$ cat config.mk
export PLATFORM = asap7
export DESIGN_NAME = banked_reg_file_flat
export DESIGN_NICKNAME = d
export VERILOG_FILES = /design/src/rtl/banked_reg_file_pkg.sv /design/src/rtl/banked_reg_file_if.sv /design/src/rtl/banked_reg_file_ctx_seq.sv /design/src/rtl/banked_reg_file.sv /design/src/flat_wrapper.sv
export SDC_FILE = /design/constraint.sdc
export NUM_CORES = 1
export LEC_CHECK = 0
export BUFFER_PORTS_ARGS = -buffer_cell BUFx4_ASAP7_75t_R
export CORE_UTILIZATION = 45
export CORNER = TC
export DETAILED_ROUTE_END_ITERATION = 12
export SYNTH_ARGS = -nofsm -noshare
export SYNTH_HDL_FRONTEND = slang
export SYNTH_SLANG_ARGS = --single-unit
$ cat constraint.sdc
# times in ps, capacitances in fF
create_clock -name clk -period 870 [get_ports clk]
set_input_delay 130.5 -clock clk [delete_from_list [all_inputs] [get_ports clk]]
set_output_delay 130.5 -clock clk [all_outputs]
set_load 0.5 [all_outputs]
$ cat src/rtl/banked_reg_file_pkg.sv
// reg_file_pkg: shared types and default widths for the banked register file
package reg_file_pkg;
  localparam int DW_DEF = 8;
  localparam int AW_DEF = 3;
  typedef enum logic [1:0] {CTX_NOP = 2'd0, CTX_SAVE = 2'd1, CTX_RESTORE = 2'd2, CTX_RSVD = 2'd3} ctx_cmd_e;
  typedef enum logic [1:0] {IDLE = 2'd0, SAVE = 2'd1, RESTORE = 2'd2} ctx_state_e;
endpackage

$ cat src/rtl/banked_reg_file_if.sv
// banked_reg_file_if: decode/writeback and context-command bus of the register file
interface banked_reg_file_if
  import reg_file_pkg::*;
#(
  parameter int DW = DW_DEF,
  parameter int AW = AW_DEF,
  parameter int RS_AW = 2
);
  logic [RS_AW-1:0] rs;
  logic [AW-1:0] rt;
  logic [AW-1:0] wr_addr;
  logic write_enable;
  logic [DW-1:0] write_data;
  logic cout_write_enable;
  logic [DW-1:0] cout_data;
  logic [DW-1:0] rs_val_o;
  logic [DW-1:0] rt_val_o;
  logic ctx_req;
  logic [1:0] ctx_cmd;
  logic wr_ready;
  logic ctx_busy;
  logic ctx_done;
  logic ctx_err;
  logic shadow_valid;
  modport master (
    output rs, rt, wr_addr, write_enable, write_data, cout_write_enable, cout_data, ctx_req, ctx_cmd,
    input rs_val_o, rt_val_o, wr_ready, ctx_busy, ctx_done, ctx_err, shadow_valid
  );
  modport slave (
    input rs, rt, wr_addr, write_enable, write_data, cout_write_enable, cout_data, ctx_req, ctx_cmd,
    output rs_val_o, rt_val_o, wr_ready, ctx_busy, ctx_done, ctx_err, shadow_valid
  );
endinterface

$ cat src/rtl/banked_reg_file_ctx_seq.sv
// reg_ctx_seq: context save/restore sequencer walking every register once per command
module reg_ctx_seq
  import reg_file_pkg::*;
#(
  parameter int AW = AW_DEF
) (
  input  logic clk,
  input  logic reset,
  input  logic ctx_req,
  input  logic [1:0] ctx_cmd,
  output logic ctx_busy,
  output logic ctx_done,
  output logic ctx_err,
  output logic shadow_valid,
  output logic copy_en,
  output logic copy_dir,
  output logic [AW-1:0] copy_idx
);
  ctx_state_e r_state, w_next;
  ctx_cmd_e w_cmd;
  logic [AW-1:0] r_idx;
  logic r_done, r_err, r_sv, w_err, w_last;
  assign w_cmd = ctx_cmd_e'(ctx_cmd);
  assign w_last = &r_idx;
  always_comb begin
    w_next = r_state;
    w_err = 1'b0;
    case (r_state)
      IDLE:
        if (ctx_req) begin
          if (w_cmd == CTX_SAVE) w_next = SAVE;
          else if (w_cmd == CTX_RESTORE && r_sv) w_next = RESTORE;
          else w_err = w_cmd != CTX_NOP;
        end
      default: w_next = w_last ? IDLE : r_state;
    endcase
  end
  always_ff @(posedge clk) begin
    if (reset) begin
      r_state <= IDLE;
      r_idx <= '0;
      r_done <= 1'b0;
      r_err <= 1'b0;
      r_sv <= 1'b0;
    end else begin
      r_state <= w_next;
      r_idx <= (r_state != IDLE) ? r_idx + 1'b1 : '0;
      r_done <= (r_state != IDLE) && w_last;
      r_err <= w_err;
      if (r_state == SAVE && w_last) r_sv <= 1'b1;
    end
  end
  assign ctx_busy = r_state != IDLE;
  assign ctx_done = r_done;
  assign ctx_err = r_err;
  assign shadow_valid = r_sv;
  assign copy_en = r_state != IDLE;
  assign copy_dir = r_state == RESTORE;
  assign copy_idx = r_idx;
endmodule

$ cat src/rtl/banked_reg_file.sv
// banked_reg_file: register file with COUT port, write forwarding and a shadow bank for context switches
module banked_reg_file
  import reg_file_pkg::*;
#(
  parameter int DW = DW_DEF,
  parameter int AW = AW_DEF,
  parameter int RS_AW = 2,
  parameter int COUT_IDX = 2**AW - 1,
  parameter bit BYPASS = 1'b1
) (
  input logic clk,
  input logic reset,
  banked_reg_file_if.slave bus
);
  localparam int DEPTH = 2**AW;
  localparam logic [AW-1:0] W_COUT = AW'(COUT_IDX);
  logic [DW-1:0] r_rf [DEPTH];
  logic [DW-1:0] r_shadow [DEPTH];
  logic w_busy, w_we, w_cwe, w_copy_en, w_copy_dir;
  logic [AW-1:0] w_copy_idx, w_rs;
  reg_ctx_seq #(.AW(AW)) u_seq (
    .clk(clk),
    .reset(reset),
    .ctx_req(bus.ctx_req),
    .ctx_cmd(bus.ctx_cmd),
    .ctx_busy(w_busy),
    .ctx_done(bus.ctx_done),
    .ctx_err(bus.ctx_err),
    .shadow_valid(bus.shadow_valid),
    .copy_en(w_copy_en),
    .copy_dir(w_copy_dir),
    .copy_idx(w_copy_idx)
  );
  assign bus.ctx_busy = w_busy;
  assign bus.wr_ready = !w_busy;
  assign w_we = bus.write_enable && !w_busy;
  assign w_cwe = bus.cout_write_enable && !w_busy;
  assign w_rs = AW'(bus.rs);
  assign bus.rs_val_o = (BYPASS && w_cwe && w_rs == W_COUT) ? bus.cout_data :
                        (BYPASS && w_we && w_rs == bus.wr_addr) ? bus.write_data : r_rf[w_rs];
  assign bus.rt_val_o = (BYPASS && w_cwe && bus.rt == W_COUT) ? bus.cout_data :
                        (BYPASS && w_we && bus.rt == bus.wr_addr) ? bus.write_data : r_rf[bus.rt];
  // copies and architectural writes never coincide since writes need !busy; COUT is last so it wins
  always_ff @(posedge clk) begin
    if (reset) begin
      for (int i = 0; i < DEPTH; i++) begin
        r_rf[i] <= '0;
        r_shadow[i] <= '0;
      end
    end else begin
      if (w_copy_en && !w_copy_dir) r_shadow[w_copy_idx] <= r_rf[w_copy_idx];
      if (w_copy_en && w_copy_dir) r_rf[w_copy_idx] <= r_shadow[w_copy_idx];
      if (w_we) r_rf[bus.wr_addr] <= bus.write_data;
      if (w_cwe) r_rf[W_COUT] <= bus.cout_data;
    end
  end
endmodule

$ cat src/flat_wrapper.sv
// flat-port wrapper written by rule: the top's interface ports become plain ports
module banked_reg_file_flat import reg_file_pkg::*;
#(
  parameter int DW = DW_DEF,
  parameter int AW = AW_DEF,
  parameter int RS_AW = 2,
  parameter int COUT_IDX = 2**AW - 1,
  parameter bit BYPASS = 1'b1
)
  (clk, reset, bus_rs, bus_rt, bus_wr_addr, bus_write_enable, bus_write_data, bus_cout_write_enable, bus_cout_data, bus_ctx_req, bus_ctx_cmd, bus_rs_val_o, bus_rt_val_o, bus_wr_ready, bus_ctx_busy, bus_ctx_done, bus_ctx_err, bus_shadow_valid);
  banked_reg_file_if #(.DW(DW), .AW(AW), .RS_AW(RS_AW)) bus_i ();
  input logic clk;
  input logic reset;
  input wire logic [$bits(bus_i.rs)-1:0] bus_rs;
  input wire logic [$bits(bus_i.rt)-1:0] bus_rt;
  input wire logic [$bits(bus_i.wr_addr)-1:0] bus_wr_addr;
  input wire logic [$bits(bus_i.write_enable)-1:0] bus_write_enable;
  input wire logic [$bits(bus_i.write_data)-1:0] bus_write_data;
  input wire logic [$bits(bus_i.cout_write_enable)-1:0] bus_cout_write_enable;
  input wire logic [$bits(bus_i.cout_data)-1:0] bus_cout_data;
  input wire logic [$bits(bus_i.ctx_req)-1:0] bus_ctx_req;
  input wire logic [$bits(bus_i.ctx_cmd)-1:0] bus_ctx_cmd;
  output wire logic [$bits(bus_i.rs_val_o)-1:0] bus_rs_val_o;
  output wire logic [$bits(bus_i.rt_val_o)-1:0] bus_rt_val_o;
  output wire logic [$bits(bus_i.wr_ready)-1:0] bus_wr_ready;
  output wire logic [$bits(bus_i.ctx_busy)-1:0] bus_ctx_busy;
  output wire logic [$bits(bus_i.ctx_done)-1:0] bus_ctx_done;
  output wire logic [$bits(bus_i.ctx_err)-1:0] bus_ctx_err;
  output wire logic [$bits(bus_i.shadow_valid)-1:0] bus_shadow_valid;
  assign bus_i.rs = bus_rs;
  assign bus_i.rt = bus_rt;
  assign bus_i.wr_addr = bus_wr_addr;
  assign bus_i.write_enable = bus_write_enable;
  assign bus_i.write_data = bus_write_data;
  assign bus_i.cout_write_enable = bus_cout_write_enable;
  assign bus_i.cout_data = bus_cout_data;
  assign bus_i.ctx_req = bus_ctx_req;
  assign bus_i.ctx_cmd = bus_ctx_cmd;
  assign bus_rs_val_o = bus_i.rs_val_o;
  assign bus_rt_val_o = bus_i.rt_val_o;
  assign bus_wr_ready = bus_i.wr_ready;
  assign bus_ctx_busy = bus_i.ctx_busy;
  assign bus_ctx_done = bus_i.ctx_done;
  assign bus_ctx_err = bus_i.ctx_err;
  assign bus_shadow_valid = bus_i.shadow_valid;
  banked_reg_file #(.DW(DW), .AW(AW), .RS_AW(RS_AW), .COUT_IDX(COUT_IDX), .BYPASS(BYPASS)) u_core (.clk(clk), .reset(reset), .bus(bus_i));
endmodule
==> metrics.csv, run 1 <==
metric,value,unit
status,completed,
sequential area share after synthesis,32.2,%
maximum clock path buffer count,2,
synthesized area,123,sq um
clock sinks,136,
Die ar.,344,sq um
layout overhead on the synthesized area,7.06,%
ys async rst share,0,%
largest cells by area after synthesis,"DFFHQNx1 32%, OA21x2 9.9%, OA211x2 9.8%",
setup TNS after final layout,0,ps
final slew viol count,0,
flop2flop setup slack,403,ps
total stage count of the critical path,7,
FP Rows,60,
post-DP HPWL,2110,um
Layout Skew,7.87,ps
WHS Path Cells,1,
Placed Area,125,sq um
final WL,3050,um
DRT Pass-1 Iters,4,
Critical Path AT,413,ps
total global-route track usage,10.5,%
Avg Synthesized Cell Area,0.121,sq um
DR DRC count,0,
routed vias,9433,
P_leak,128,nW
hold buffers post-CTS,0,
#FFs+latches synth,136,
vias per inst,8.26,
gpl congestion,0.575,
CTS tree,done,
average routed wire per standard cell,2.67,um
Finished Cell Area,132,sq um
pwr/cell area,3550,mW/mm^2
first-pass GRT wire length,4510,um
worst path required time,740,ps
Period minus WS final,544,ps
Critical Path Max Stage Delay,73,ps
"antenna viol nets, final",0,
hold crit path type,reg -> reg,
cells along the critical path,"BUFx4, XNOR2x2, NAND2x1, OR3x1, OA21x2, AO32x1, BUFx4",
layout cell share with drive strength beyond 1,34.9,%
syn_nets,1053,
"delay-heaviest family, CP",buffers and inverters,
Num CTS Buffers,17,
Chip Width,18.5,um
Iter 0 DRT Violations,227,
Cells after Synth,1022,
Post-CTS Setup Bufs,0,
Clock transition at path regs,16,ps
Post-CTS Resized,0,
buffers added on ports,51,
most frequent cells after synthesis,"136 x DFFHQNx1, 125 x INVx1, 124 x NAND2x1",
Synth top area share,32.2,%
Root Buffer,BUFx4,
CP Max Fanout,66,
global-route track usage on M2,27.6,%
Worst-Skew Late Latency,86,ps
"Buf+Inv Stages, Crit Path",2,
placed cell count,1111,
"slowest stage cell, crit path",BUFx4,
final setup margin,326,ps
cell mode on critical path,BUFx4,
Hold WS,52.1,ps
Starting Density,46.2,%
Synth Flop Type,DFFHQNx1,
fin cells,1142,
fin nets,1041,
cell taking the most area after synthesis,DFFHQNx1,
vias in the first global route,7757,
distinct cell type count after synthesis,34,
final worst path period share,62.5,%
Core ar.,267,sq um
measured slew at the worst slew-check pin,222,ps
largest net degree at the start of global routing,68,
DP Worst Slack,328,ps
M4 Track Usage GR,2.40,%
top-count cell post-synth,DFFHQNx1,
Final setup violation count,0,
grt total ovfl,0,
max-cap viol count,0,
Die Ht,18.5,um
Peak Freq,1.84,GHz
startpoint types,input port,
htree depth,4,
r2r worst-path depth,5,
Final Hold Viols,0,
Worst slew margin,30.5,%
Crit. End Element,output port,
I/O pin count,52,
worst vdd ir,1.31,mV
RSZ-0062 raised after global routing,false,
gr busiest metal,M2,
ANT cells,0,
kind of critical path,in -> out,
YS warnings,1,
M3 demand-to-capacity share in global routing,19.5,%
==> layout by cell type (no fill, tap or decap), types with 4 or more instances in the layout <==
master / instances
DFFHQNx1: 134
INVx1: 125
NAND2x1: 124
OA21x2: 120
OA211x2: 104
OR3x1: 75
BUFx4: 52
OAI21x1: 51
AO22x1: 48
AO21x1: 45
AO32x1: 22
BUFx10: 18
AND2x2: 17
AND3x1: 13
NOR2x1: 9
AO31x2: 8
AND4x1: 6
OA22x2: 5
OR5x1: 5
XNOR2x2: 4
OR4x1: 4
==> power by group <==
group	internal, W	switching, W	leakage (nW)
registers	0.000192	0.00000473	30.1
logic	0.0000363	0.0000381	89.5
clock network	0.000110	0.0000872	7.89
total	0.000339	0.000130	128
==> sequential cells by signal, indices dropped and copies added, names as in the netlist <==
name                       count
u_core.u_seq.ctx_done          1
u_core.r_rf                   64
u_core.u_seq.shadow_valid      1
u_core.u_seq.copy_idx          3
u_core.u_seq.ctx_err           1
u_core.r_shadow               64
u_core.u_seq.r_state           2
==> final timing paths <==
check	to	start
min	u_core.r_shadow[2][6]	u_core.r_shadow[2][6]
max	bus_rt_val_o[4]	bus_rt[1]
min reg2reg	u_core.r_shadow[2][6]	u_core.r_shadow[2][6]
max reg2reg	u_core.r_rf[3][1]	u_core.u_seq.copy_idx[0]
==> per-layer routing <==
layer,up-vias,wire (um)
M4,34,261
M5,0,45
M7,-,0
M1,3590,-
M3,540,1400
M6,0,0
M2,5269,1350
==> layout make-up <==
| type | count | area [sq um] |
|---|---|---|
| clock buffers | 20 | 4.21 |
| well taps | 120 | 3.50 |
| multi-input cells | 674 | 71.1 |
| clock inverters | 11 | 2.27 |
| repair buffers | 55 | 5.61 |
| flip-flops and latches | 136 | 39.7 |
| inverters | 126 | 5.53 |
| fillers | 1448 | 135 |
==> through the flow <==
step | total power [W] | util (%)
finish | 0.000469 | 49.4
global route | 0.000480 | 49.4
CTS | 0.000471 | 49.4
detailed placement | 0.000277 | 47.0
global placement | 0.000277 | 47.0
floorplan | 0.000261 | -
==> cell families after synthesis <==
| logic type | count (synthesis) | synth area share [%] |
|---|---|---|
| AOI/OAI and AO/OA | 407 | 37.7 |
| xor gates and xnor gates | 6 | 0.781 |
| buffers and inverters | 212 | 10.1 |
| DFF | 136 | 32.2 |
| and+or+nand+nor | 261 | 19.2 |
Note: power is estimated with default switching activity, not from simulation.
==> inputs of run 2 (changes only) <==
--- a/config.mk
+++ b/config.mk
@@ -9,6 +9,7 @@
 export CORE_UTILIZATION = 45
 export CORNER = TC
 export DETAILED_ROUTE_END_ITERATION = 12
+export PLACE_DENSITY = 0.66
 export SYNTH_ARGS = -nofsm -noshare
 export SYNTH_HDL_FRONTEND = slang
 export SYNTH_SLANG_ARGS = --single-unit
==> constraint.sdc (replaced) <==
# times in ps, capacitances in fF
create_clock -name clk -period 442 [get_ports clk]
set_input_delay 66.3 -clock clk [delete_from_list [all_inputs] [get_ports clk]]
set_output_delay 66.3 -clock clk [all_outputs]
set_load 0.5 [all_outputs]
==> run 2 against run 1 <==
Against the previous run:
- core utilization grew 0.20 points
- design area grew 0.40%
- worst hold slack lost 43 ps
- die area is the same
- setup slack lost 310 ps
- via count grew 2.0%
- clock skew shrank 0.86 ps
==> metrics.csv, run 2 (synthesis results as in run 1) <==
metric,value,unit,change
I/O pin count,52,,unchanged
clock sinks,136,,unchanged
pwr/cell area,7060,mW/mm^2,+99%
DR DRC count,0,,unchanged
flop2flop setup slack,68,ps,-335 ps
Die Ht,18.5,um,unchanged
status,completed,,
vias per inst,8.36,,+1.2%
Peak Freq,2.37,GHz,
Die ar.,344,sq um,unchanged
vias in the first global route,8042,,+3.7%
kind of critical path,reg -> out,,
final worst path period share,95.4,%,
Worst slew margin,41.4,%,+11 points
worst vdd ir,3.72,mV,+180%
measured slew at the worst slew-check pin,187,ps,-34.8 ps
DRT Pass-1 Iters,4,,unchanged
Chip Width,18.5,um,unchanged
FP Rows,60,,unchanged
final setup margin,20.4,ps,-306 ps
CTS tree,done,,
maximum clock path buffer count,2,,unchanged
P_leak,130,nW,+1.7%
fin util,49.6,%,+0.20 points
Clock transition at path regs,16,ps,about the same
startpoint types,register,,
fillers,1384,,-4.4%
Period minus WS final,422,ps,
Starting Density,46.2,%,unchanged
launch point of the worst path,u_core.u_seq.r_state[1],,
Final setup violation count,0,,unchanged
"antenna viol nets, final",0,,unchanged
fin nets,1049,,+0.77%
layout overhead on the synthesized area,7.49,%,
CP Max Fanout,10,,-85%
routed vias,9621,,+2.0%
Worst-Skew Late Latency,87,ps,about the same
Num CTS Buffers,17,,unchanged
gpl congestion,0.585,,+1.8%
final slew viol count,0,,unchanged
ANT cells,0,,unchanged
"leading cell types in the layout, fill and taps excluded","133 x DFFHQNx1, 125 x INVx1, 124 x NAND2x1",,
grt total ovfl,0,,unchanged
setup TNS after final layout,0,ps,unchanged
layout cell share with drive strength beyond 1,35.6,%,+0.67 points
post-DP HPWL,2140,um,+1.4%
hold crit path type,in -> reg,,
Crit. End Element,output port,,
Final Hold Viols,0,,unchanged
final WL,3100,um,+1.6%
reg2reg end,u_core.r_rf[1][3],,
htree depth,4,,unchanged
Iter 0 DRT Violations,287,,+26%
Critical Path AT,355,ps,-58 ps
Core ar.,267,sq um,unchanged
Layout Skew,7.01,ps,-0.862 ps
largest net degree at the start of global routing,101,,+49%
max-cap viol count,0,,unchanged
buffers added on ports,51,,unchanged
"commonest non-fill, non-tap cell in the layout",DFFHQNx1,,
r2r worst-path depth,5,,unchanged
worst r2r src,u_core.u_seq.r_state[1],,
DP Worst Slack,64.3,ps,-264 ps
first-pass GRT wire length,4630,um,+2.7%
worst path required time,376,ps,-364 ps
RSZ-0062 raised after global routing,false,,
CP Capture Point,bus_rt_val_o[5],,
average routed wire per standard cell,2.70,um,+0.78%
total global-route track usage,10.7,%,+0.25 points
Root Buffer,BUFx4,,
==> run 2: how the worst min path moves through the flow <==
stage                               start                    end  slack (ps)  depth (start not counted)
finish                     bus_ctx_cmd[1]   u_core.u_seq.ctx_err          10                          2
global route               bus_ctx_cmd[1]   u_core.u_seq.ctx_err           6                          2
CTS                        bus_ctx_cmd[1]   u_core.u_seq.ctx_err           8                          2
detailed placement  u_core.r_shadow[2][7]  u_core.r_shadow[2][7]          52                          1
global placement    u_core.r_shadow[2][6]  u_core.r_shadow[2][6]          52                          1
floorplan           u_core.r_shadow[2][1]  u_core.r_shadow[2][1]          51                          1
==> run 2: what timing repair did <==
action | in CTS | in global routing
setup endpoints to repair | 0 | 3
setup buffers | 0 | 0
resized for setup | 0 | 1
hold buffers | 0 | 0
==> run 2: critical path, stage by stage, from the launching register on <==
cell and delay [ps]:
DFFHQNx1 81, NAND3x2 36, OR3x1 59, OA21x2 34, AO32x1 30, BUFx4 26
==> run 2: metal layers <==
layer	up-vias	wire (um)	global-route usage, %	part of all wire [%]
M6	0	0	0	0
M7	-	0	0	0
M4	66	320	2.67	10
M3	652	1440	20.3	46
M2	5297	1290	27.5	42
M5	0	57	1.92	1.8
M1	3606	-	-	-
==> run 2: through the flow <==
stage               total power [W]  hold slack [ps]  instance area (sq um)  cells
finish                     0.000935             9.56                    132   1151
global placement           0.000547             52.0                    126   1119
floorplan                  0.000513             50.9                    123   1022
global route               0.000952             5.52                    132   1151
detailed placement         0.000547             52.5                    126   1119
CTS                        0.000935             8.10                    132   1151
==> run 2: layout make-up <==
cell class | instances | area, sq um | area share [%]
Timing Repair Buffer | 63 | 6.60 | 4.99
Inverter | 126 | 5.53 | 4.17
Multi-Input combinational cell | 674 | 71.1 | 53.7
Sequential cell | 136 | 39.7 | 30.0
Clock buffer | 20 | 4.36 | 3.29
Clock inverter | 12 | 1.65 | 1.24
Tap cell | 120 | 3.50 | 2.64
==> run 2: report_power, final <==
group	total, W	internal (W)	switching [W]
logic	0.000150	0.0000728	0.0000769
clock network	0.000399	0.000224	0.000175
registers	0.000387	0.000378	0.00000823
total	0.000935	0.000675	0.000260
